--- src/rtl/line_engine.sv ---
// line_engine: Bresenham line rasteriser writing one pixel per accepted
// framebuffer handshake. Coordinates live in a 256x256 space and each
// pixel address is {y, x}.
//
// Build option LINE_ENGINE_PLOT_END_EN:
//   defined   - the end pixel is written (max(dx,|dy|)+1 writes)
//   undefined - the end pixel is suppressed (max(dx,|dy|) writes); a
//               zero-length line goes straight from SETUP to DONE
module line_engine (
    input  logic        pclk,
    input  logic        rst,
    input  logic        go,
    input  logic [7:0]  stax,
    input  logic [7:0]  stay,
    input  logic [7:0]  endx,
    input  logic [7:0]  endy,
    input  logic [3:0]  beam,
    input  logic        fb_ready,
    output logic        busy,
    output logic        fb_we,
    output logic [15:0] fb_addr,
    output logic [3:0]  fb_data,
    output logic        done
);

    localparam logic [1:0] S_IDLE  = 2'd0;
    localparam logic [1:0] S_SETUP = 2'd1;
    localparam logic [1:0] S_DRAW  = 2'd2;
    localparam logic [1:0] S_DONE  = 2'd3;

    logic [1:0]         r_state;
    logic [7:0]         r_x;
    logic [7:0]         r_y;
    logic [7:0]         r_ex;
    logic [7:0]         r_ey;
    logic [3:0]         r_beam;
    logic signed [10:0] r_dx;
    logic signed [10:0] r_dy;
    logic signed [10:0] r_err;
    logic               r_sxneg;
    logic               r_syneg;

    logic signed [10:0] w_ddx;
    logic signed [10:0] w_ddy;
    logic signed [10:0] w_adx;
    logic signed [10:0] w_ady;
    logic signed [10:0] w_e2;
    logic               w_stepx;
    logic               w_stepy;
    logic signed [10:0] w_err_nx;
    logic [7:0]         w_nx;
    logic [7:0]         w_ny;
    logic               w_at_end;
    logic               w_next_end;
    logic               w_last;
    logic               w_zero_len;
    logic               w_accept;

    // Setup-time deltas and the per-step Bresenham update for the current pixel
    always_comb begin
        w_ddx      = $signed({3'b000, r_ex}) - $signed({3'b000, r_x});
        w_ddy      = $signed({3'b000, r_ey}) - $signed({3'b000, r_y});
        w_adx      = w_ddx[10] ? -w_ddx : w_ddx;
        w_ady      = w_ddy[10] ? -w_ddy : w_ddy;
        // |err| never exceeds 2*255, so doubling stays inside 11 bits
        w_e2       = r_err <<< 1;
        w_stepx    = (w_e2 >= r_dy);
        w_stepy    = (w_e2 <= r_dx);
        w_err_nx   = r_err + (w_stepx ? r_dy : 11'sd0) + (w_stepy ? r_dx : 11'sd0);
        w_nx       = r_x;
        w_ny       = r_y;
        if (w_stepx) w_nx = r_sxneg ? (r_x - 8'd1) : (r_x + 8'd1);
        if (w_stepy) w_ny = r_syneg ? (r_y - 8'd1) : (r_y + 8'd1);
        w_at_end   = (r_x == r_ex) && (r_y == r_ey);
        w_next_end = (w_nx == r_ex) && (w_ny == r_ey);
        w_zero_len = w_at_end;
        w_accept   = (r_state == S_DRAW) && fb_ready;
`ifdef LINE_ENGINE_PLOT_END_EN
        w_last     = w_at_end;
`else
        // Stop on the write that precedes the end pixel so it is never issued
        w_last     = w_next_end;
`endif
    end

    // Control FSM and line state; inputs are only sampled in IDLE
    always_ff @(posedge pclk) begin
        if (rst) begin
            r_state <= S_IDLE;
            r_x     <= '0;
            r_y     <= '0;
            r_ex    <= '0;
            r_ey    <= '0;
            r_beam  <= '0;
            r_dx    <= '0;
            r_dy    <= '0;
            r_err   <= '0;
            r_sxneg <= 1'b0;
            r_syneg <= 1'b0;
        end else begin
            case (r_state)
                S_IDLE: begin
                    if (go) begin
                        r_x     <= stax;
                        r_y     <= stay;
                        r_ex    <= endx;
                        r_ey    <= endy;
                        r_beam  <= beam;
                        r_state <= S_SETUP;
                    end
                end
                S_SETUP: begin
                    r_dx    <= w_adx;
                    r_dy    <= -w_ady;
                    r_err   <= w_adx - w_ady;
                    r_sxneg <= w_ddx[10];
                    r_syneg <= w_ddy[10];
`ifdef LINE_ENGINE_PLOT_END_EN
                    r_state <= S_DRAW;
`else
                    r_state <= w_zero_len ? S_DONE : S_DRAW;
`endif
                end
                S_DRAW: begin
                    if (w_accept) begin
                        if (w_last) begin
                            r_state <= S_DONE;
                        end else begin
                            r_x   <= w_nx;
                            r_y   <= w_ny;
                            r_err <= w_err_nx;
                        end
                    end
                end
                default: begin
                    r_state <= S_IDLE;
                end
            endcase
        end
    end

    // Outputs decode purely from registers, so fb_ready never reaches them
    always_comb begin
        busy    = (r_state == S_SETUP) || (r_state == S_DRAW);
        fb_we   = (r_state == S_DRAW);
        fb_addr = {r_y, r_x};
        fb_data = r_beam;
        done    = (r_state == S_DONE);
    end

endmodule

--- config.mk ---
export PLATFORM = ihp-sg13g2
export DESIGN_NAME = line_engine
export DESIGN_NICKNAME = d
export VERILOG_FILES = /design/src/rtl/line_engine.sv
export SDC_FILE = /design/constraint.sdc
export NUM_CORES = 1
export LEC_CHECK = 0
export BUFFER_PORTS_ARGS = -buffer_cell sg13g2_buf_2
export CAP_MARGIN = 20
export CELL_PAD_IN_SITES_DETAIL_PLACEMENT = 1
export CELL_PAD_IN_SITES_GLOBAL_PLACEMENT = 1
export CORE_ASPECT_RATIO = 1.25
export CORE_MARGIN = 20
export CORE_UTILIZATION = 35
export DETAILED_ROUTE_END_ITERATION = 6
export HOLD_SLACK_MARGIN = 0.1
export MAX_ROUTING_LAYER = Metal4
export PLACE_DENSITY_LB_ADDON = 0.05
export SLEW_MARGIN = 30
export SYNTH_ARGS = -nofsm -noshare
export SYNTH_HDL_FRONTEND = slang
export SYNTH_SLANG_ARGS = --single-unit
--- constraint.sdc ---
create_clock -name pclk -period 3.05 [get_ports pclk]
set_input_delay 0.61 -clock pclk [delete_from_list [all_inputs] [get_ports pclk]]
set_output_delay 0.61 -clock pclk [all_outputs]
set_load 0.1 [all_outputs]
==> results of run 1 <==
==> area by class of cell <==
type | instances | area (µm²) | share of cell area, %
clock inverter | 13 | 70.8 | 0.485
tie | 67 | 486 | 3.33
multi-input combinational | 855 | 8380 | 57.5
inverter | 51 | 316 | 2.17
clock buffer | 17 | 749 | 5.14
sequential | 67 | 3280 | 22.5
timing repair buffer | 156 | 1290 | 8.86
==> layout by cell type (no fill, tap or decap), types with 28 or more instances in the layout <==
cell type | synthesis | routed
nand2_1 | 125 | 125
nor2_1 | 111 | 111
a21oi_1 | 95 | 95
o21ai_1 | 92 | 92
buf_1 | 62 | 84
buf_2 | 16 | 70
dfrbpq_1 | 67 | 67
tiehi | 1 | 67
xnor2_1 | 61 | 61
inv_1 | 47 | 60
nand2b_1 | 55 | 55
nor3_1 | 37 | 37
a221oi_1 | 35 | 35
nand3_1 | 35 | 35
and2_1 | 32 | 32
a22oi_1 | 28 | 28
==> power breakdown <==
| group | total (mW) | internal, mW | switching [mW] |
|---|---|---|---|
| registers | 1.47 | 1.36 | 0.119 |
| clock network | 1.17 | 0.798 | 0.369 |
| logic | 2.53 | 0.934 | 1.60 |
==> cell families (layout without fill, tap and decap cells) <==
family,after synthesis,after routing
buf+inv,145,237
mux,10,10
flops,67,67
other cells,1,67
xor+xnor,86,86
compound gates,269,269
simple gates,490,490
==> critical path: cells and delay by family (launching register included) <==
| kind | cells | cell delay (ns) |
|---|---|---|
| AOI/OAI and AO/OA | 10 | 1.70 |
| buffers and inverters | 2 | 0.28 |
| DFF | 1 | 0.23 |
| and+or+nand+nor | 4 | 0.45 |
==> state kept, by name, summed over array words and instances, names as in the netlist, 2 cells and up <==
| name | count |
|---|---|
| r_state | 2 |
| r_err | 10 |
| r_y | 8 |
| r_dx | 8 |
| r_ey | 8 |
| r_x | 8 |
| r_ex | 8 |
| r_dy | 9 |
| fb_data | 4 |
==> timing repair <==
action,4_1_cts,5_1_grt
endpoints found under the setup margin,0,22
resized for setup,0,1
hold endpoints to repair,0,0
setup buffers,0,11
==> worst paths after layout <==
check                to  cells after the start
max            r_err[7]                     16
min          fb_data[3]                      2
max reg2reg    r_err[7]                     16
min reg2reg  fb_data[3]                      2
==> per-layer routing <==
layer / part of all wire, % / wire length (µm) / GRT usage (%) / vias up
Metal1: - / - / - / 3918
Metal2: 55 / 19300 / 23.0 / 3556
Metal3: 42 / 14700 / 12.9 / 145
Metal4: 3.1 / 1090 / 0.0654 / 0
Metal5: 0 / 0 / - / -
==> through the flow <==
stage / worst slack (ns) / instance area, µm²
floorplan: 0.236 / 13400
CTS: 0.0922 / 14500
finish: 0.254 / 14600
detailed placement: 0.106 / 13600
global placement: 0.188 / 13600
global route: 0.000798 / 14600
==> flow_metrics.py, run 1 <==
metrics = {
    "logic_synthesis": {
        "post-synth-top-area-fraction_pct": 25.3,
        "synthTopCellsByArea": "dfrbpq_1, nand2_1, xnor2_1, a21oi_1, o21ai_1",
        "synth_flop_cell": "dfrbpq_1",
        "synth-seq-cells": 67,
        "synth_common_cells": "nand2_1, nor2_1, a21oi_1",
        "synth_comb_area_leader": "simple AND/OR/NAND/NOR gates",
        "yosys.area_share.simple_pct": 32.4,
        "synth_top_cell_by_area": "dfrbpq_1",
        "ys_seq_area_share_pct": 25.3,
        "synthCells": 1068,
        "synth_compound_area_share_pct": 21.2,
        "synth_area_mm2": 0.0130,
        "yosysUniqueCellTypes": 42,
        "avgSynthCellArea_um2": 12.1,
        "synthMostInstantiatedCell": "nand2_1",
        "synth-xor-area-share_pct": 9.63,
        "yosysWarnings": 1,
        "synthMuxAreaShare_pct": 1.40,
    },
    "critical_path": {
        "cp_data_arrival_time_ns": 2.99,
        "crit_type": "reg -> reg",
        "setup.worst_path.end_class": "flop",
        "start_kind": "flop",
        "r2r_start": "r_y[5]",
        "critical_path_required_ns": 3.24,
        "worstPathMaxFanout": 8,
        "slowest_delay_ns": 0.29,
        "path_cells": "nor2b_1 -> buf_1 -> a21o_1 -> and3_2 -> a22oi_1 -> a21oi_1 -> o21ai_1 -> a221oi_1 -> a221oi_1 -> a221oi_1 -> buf_2 -> o21ai_1 -> nand2_1 -> nor3_1 -> o21ai_1 -> a21o_1",
        "crit_slowest_cell": "o21ai_1",
        "rrSetupSlack_ns": 0.25,
        "worstSetupStartpoint": "r_y[5]",
    },
    "final_layout": {
        "syn2layout_area_growth_pct": 12.5,
        "nets": 1255,
        "fin_cells": 1226,
        "n_antenna_cell": 0,
        "n_fill_cell": 2800,
        "final_util_pct": 40.1,
        "drive_gt1_share_pct": 8.73,
    },
    "clock_tree": {
        "clk_latency_ns": 0.31,
        "postCtsHoldBufs": 0,
        "clockRootBuffer": "buf_8",
        "cts_tree": "built",
        "cts.path.max_buffers": 2,
        "clock_sinks": 67,
        "cts_max_level": 4,
        "cts_buffers": 17,
        "clkSlewWorstSetupHoldPaths_ns": 0.03,
    },
    "pwr": {
        "p_leak_nw": 1300,
        "p_total_mw": 5.17,
        "powerDensity_mw_per_mm2": 355,
        "ir_drop_mv": 3.03,
    },
    "hold_path": {
        "holdCritStartpoint": "fb_data[3]",
        "min_path_type": "reg -> reg",
    },
    "routing": {
        "drc": 0,
        "ant_nets": 0,
        "wirelength_um": 35100,
        "vias_per_cell": 6.21,
        "wire_per_inst_um": 28.6,
        "drt_iter0_markers": 328,
        "firstDrtPassIters": 5,
        "num_vias": 7619,
    },
    "sta": {
        "rsz0062_at_grt": "no",
        "drv_fanout": 1,
        "period_minus_slack_ns": 2.80,
        "fmax_ghz": 0.358,
        "finalCritPeriodShare_pct": 91.7,
        "report.final.hold_viol_count": 0,
        "holdWs_ns": 0.299,
        "final_max_slew_viol_count": 0,
        "finClkSkew_ns": 0.00783,
        "slew_headroom_pct": 85.8,
        "setup-tns-final_ns": 0,
        "setup_viol": 0,
        "worstMarginPinSlew_ns": 0.355,
    },
    "global_route": {
        "first_global_vias": 7932,
        "overflow": 0,
        "grtUsageTotal_pct": 12.1,
        "antenna_found_initial": 0,
        "grt_pass1_wl_um": 53800,
        "grt_max_degree": 17,
    },
    "floorplanning": {
        "die_w_um": 212,
        "tap_cells": 0,
        "rows": 56,
        "die-area_mm2": 0.0541,
        "coreArea_mm2": 0.0364,
        "start_util_pct": 35.6,
        "die_height_um": 255,
        "boundaryPins": 63,
    },
    "placed_design": {
        "hpwl_um": 29000,
        "place_congestion": 0.653,
        "dp.cells": 1185,
        "portBuffers": 62,
    },
    "status": {
        "status": "finished, violations left",
        "violations": "max-fanout violations",
    },
    "flow_run": {
        "cap_violations": 0,
    },
}
(Power assumes the default switching activity.)
==> run 2, diff against run 1 <==
--- a/config.mk
+++ b/config.mk
@@ -9,7 +9,7 @@
 export CAP_MARGIN = 20
 export CELL_PAD_IN_SITES_DETAIL_PLACEMENT = 1
 export CELL_PAD_IN_SITES_GLOBAL_PLACEMENT = 1
-export CORE_ASPECT_RATIO = 1.25
+export CORE_ASPECT_RATIO = 1.1
 export CORE_MARGIN = 20
 export CORE_UTILIZATION = 35
 export DETAILED_ROUTE_END_ITERATION = 6
==> run 2 against run 1 <==
  * The run still ends with max-fanout violations unresolved
  * Wire length down 2.4%
  * Critical endpoint unchanged
  * Final area down 0.41%
  * Combinational power about the same
  * Largest cell class unchanged
  * Highest routed layer unchanged
  * Clock skew down 0.0049 ns
==> flow_metrics.py, run 2 (synthesis gave the netlist of run 1 again) <==
metrics = {
    "final_layout": {
        "n_antenna_cell": 0,
        "nets": 1248,
        "largest_reg_flops": 10,
        "fin_cells": 1219,
        "syn2layout_area_growth_pct": 12.0,
        "final_cell_mix": "nand2_1, nor2_1, a21oi_1",
        "final_common_cell": "nand2_1",
        "top_regs": "r_err (10), r_dy (9)",
        "design_area_mm2": 0.0145,
        "n_fill_cell": 2756,
        "drive_gt1_share_pct": 9.02,
        "top_register": "r_err",
    },
    "sta": {
        "slew_headroom_pct": 84.2,
        "setup-tns-final_ns": 0,
        "finClkSkew_ns": 0.00290,
        "worstMarginPinSlew_ns": 0.395,
        "setup_viol": 0,
        "fmax_ghz": 0.355,
        "report.final.hold_viol_count": 0,
        "final_max_slew_viol_count": 0,
        "finalCritPeriodShare_pct": 92.3,
        "drv_fanout": 1,
        "worst_slack_ns": 0.233,
        "period_minus_slack_ns": 2.82,
    },
    "pwr": {
        "power_switching_mw": 2.09,
        "p_total_mw": 5.16,
        "p_seq_share_pct": 28.6,
        "power_frac_clock_pct": 22.5,
        "switching_share_pct": 40.5,
        "p_leak_nw": 1280,
        "p_int_mw": 3.07,
        "ir_drop_mv": 7.37,
        "comb_power_share_pct": 48.8,
        "powerDensity_mw_per_mm2": 355,
    },
    "placed_design": {
        "dp.cells": 1179,
        "portBuffers": 62,
        "place_congestion": 0.647,
        "hpwl_um": 28100,
        "pre_cts_ws_ns": 0.177,
        "place_area_mm2": 0.0136,
    },
    "routing": {
        "vias_per_cell": 6.09,
        "wire_per_inst_um": 28.1,
        "ant_nets": 0,
        "drc": 0,
        "num_vias": 7425,
        "drt_iter0_markers": 331,
        "wl_metal2_um": 18600,
        "metal3_length_um": 15000,
        "metal4_length_um": 631,
        "wirelength_um": 34200,
        "firstDrtPassIters": 4,
    },
    "status": {
        "violations": "max-fanout violations",
        "status": "finished, violations left",
    },
    "critical_path": {
        "path_cells": "nand2b_1 -> a221oi_1 -> buf_2 -> o21ai_1 -> or3_1 -> and3_2 -> a221oi_1 -> xor2_1 -> a22oi_1 -> a221oi_1 -> buf_1 -> o21ai_1 -> and2_1 -> o21ai_1 -> o21ai_1 -> a21o_1",
        "start_kind": "flop",
        "crit_type": "reg -> reg",
        "crit_slowest_cell": "a221oi_1",
        "slowest_delay_ns": 0.27,
        "cp_data_arrival_time_ns": 3.00,
        "cp_num_buf_inv": 2,
        "critical_path_required_ns": 3.24,
        "worstPathMaxFanout": 7,
        "worst_path_dominant_cell_family": "compound AO/OA/AOI/OAI gates",
        "crit_top_cell": "o21ai_1",
        "setup.worst_path.end_class": "flop",
    },
    "clock_tree": {
        "cts_max_level": 4,
        "clkSlewWorstSetupHoldPaths_ns": 0.03,
        "cts.path.max_buffers": 2,
        "clock_sinks": 67,
        "postCtsHoldBufs": 0,
        "clk_latency_ns": 0.30,
        "cts_tree": "built",
        "cts_buffers": 17,
        "clockRootBuffer": "buf_8",
    },
    "floorplanning": {
        "tap_cells": 0,
        "boundaryPins": 63,
        "rows": 52,
        "die_w_um": 224,
        "start_util_pct": 36.1,
        "die-area_mm2": 0.0541,
        "die_height_um": 242,
        "coreArea_mm2": 0.0359,
    },
    "global_route": {
        "grt_max_degree": 17,
        "grtUsageTotal_pct": 11.8,
        "first_global_vias": 7914,
        "antenna_found_initial": 0,
        "overflow": 0,
        "grt_pass1_wl_um": 53300,
    },
    "flow_run": {
        "cap_violations": 0,
    },
    "hold_path": {
        "min_path_type": "reg -> reg",
    },
}
-- run 2: final timing paths --
| kind | start | cells past startpoint | slack, ns | to |
|---|---|---|---|---|
| worst max-delay path | r_y[0] | 16 | 0.23 | r_err[7] |
| worst min-delay path | fb_data[2] | 2 | 0.30 | fb_data[2] |
| worst max register to register | r_y[0] | 16 | 0.23 | r_err[7] |
| worst min register to register | fb_data[2] | 2 | 0.30 | fb_data[2] |
-- run 2: area by class of cell --
cell class	instances	area (µm²)	area share, %
tie	67	486	3.35
timing repair buffer	149	1220	8.43
clock inverter	13	70.8	0.487
multi-input combinational	855	8390	57.8
sequential	67	3280	22.6
inverter	51	316	2.17
clock buffer	17	749	5.16
-- run 2: what timing repair did --
| item | 4_1_cts | 5_1_grt |
|---|---|---|
| setup buffers | 0 | 10 |
| endpoints found under the hold margin | 0 | 0 |
| gates resized for setup | 0 | 2 |
| endpoints found under the setup margin | 0 | 4 |
-- run 2: stage by stage --
stage               hold slack, ns  util (%)
global route                 0.320      40.4
finish                       0.297      40.4
global placement             0.288      37.9
CTS                          0.299      40.2
floorplan                    0.281         -
detailed placement           0.291      37.9
-- run 2: power groups by stage --
| stage | sequential [mW] | clock [mW] | combinational (mW) |
|---|---|---|---|
| floorplan | 1.51 | 0 | 1.86 |
| global placement | 1.49 | 0 | 2.49 |
| detailed placement | 1.49 | 0 | 2.51 |
| CTS | 1.48 | 1.18 | 2.52 |
| global route | 1.49 | 1.22 | 2.82 |
| finish | 1.48 | 1.16 | 2.52 |
-- run 2: worst register-to-register path, stage by stage, from the launching register on --
cell and delay, ns:
dfrbpq_1 0.24, nand2b_1 0.19, a221oi_1 0.19, buf_2 0.14
o21ai_1 0.10, or3_1 0.26, and3_2 0.17, a221oi_1 0.27
xor2_1 0.20, a22oi_1 0.09, a221oi_1 0.17, buf_1 0.17
o21ai_1 0.11, and2_1 0.11, o21ai_1 0.10, o21ai_1 0.08
a21o_1 0.11
-- run 2: layer usage --
layer	GRT usage, %	part of all wire, %	vias up
Metal3	13.1	44	101
Metal5	-	0	-
Metal2	21.8	54	3415
Metal1	-	-	3909
Metal4	0.189	1.8	0
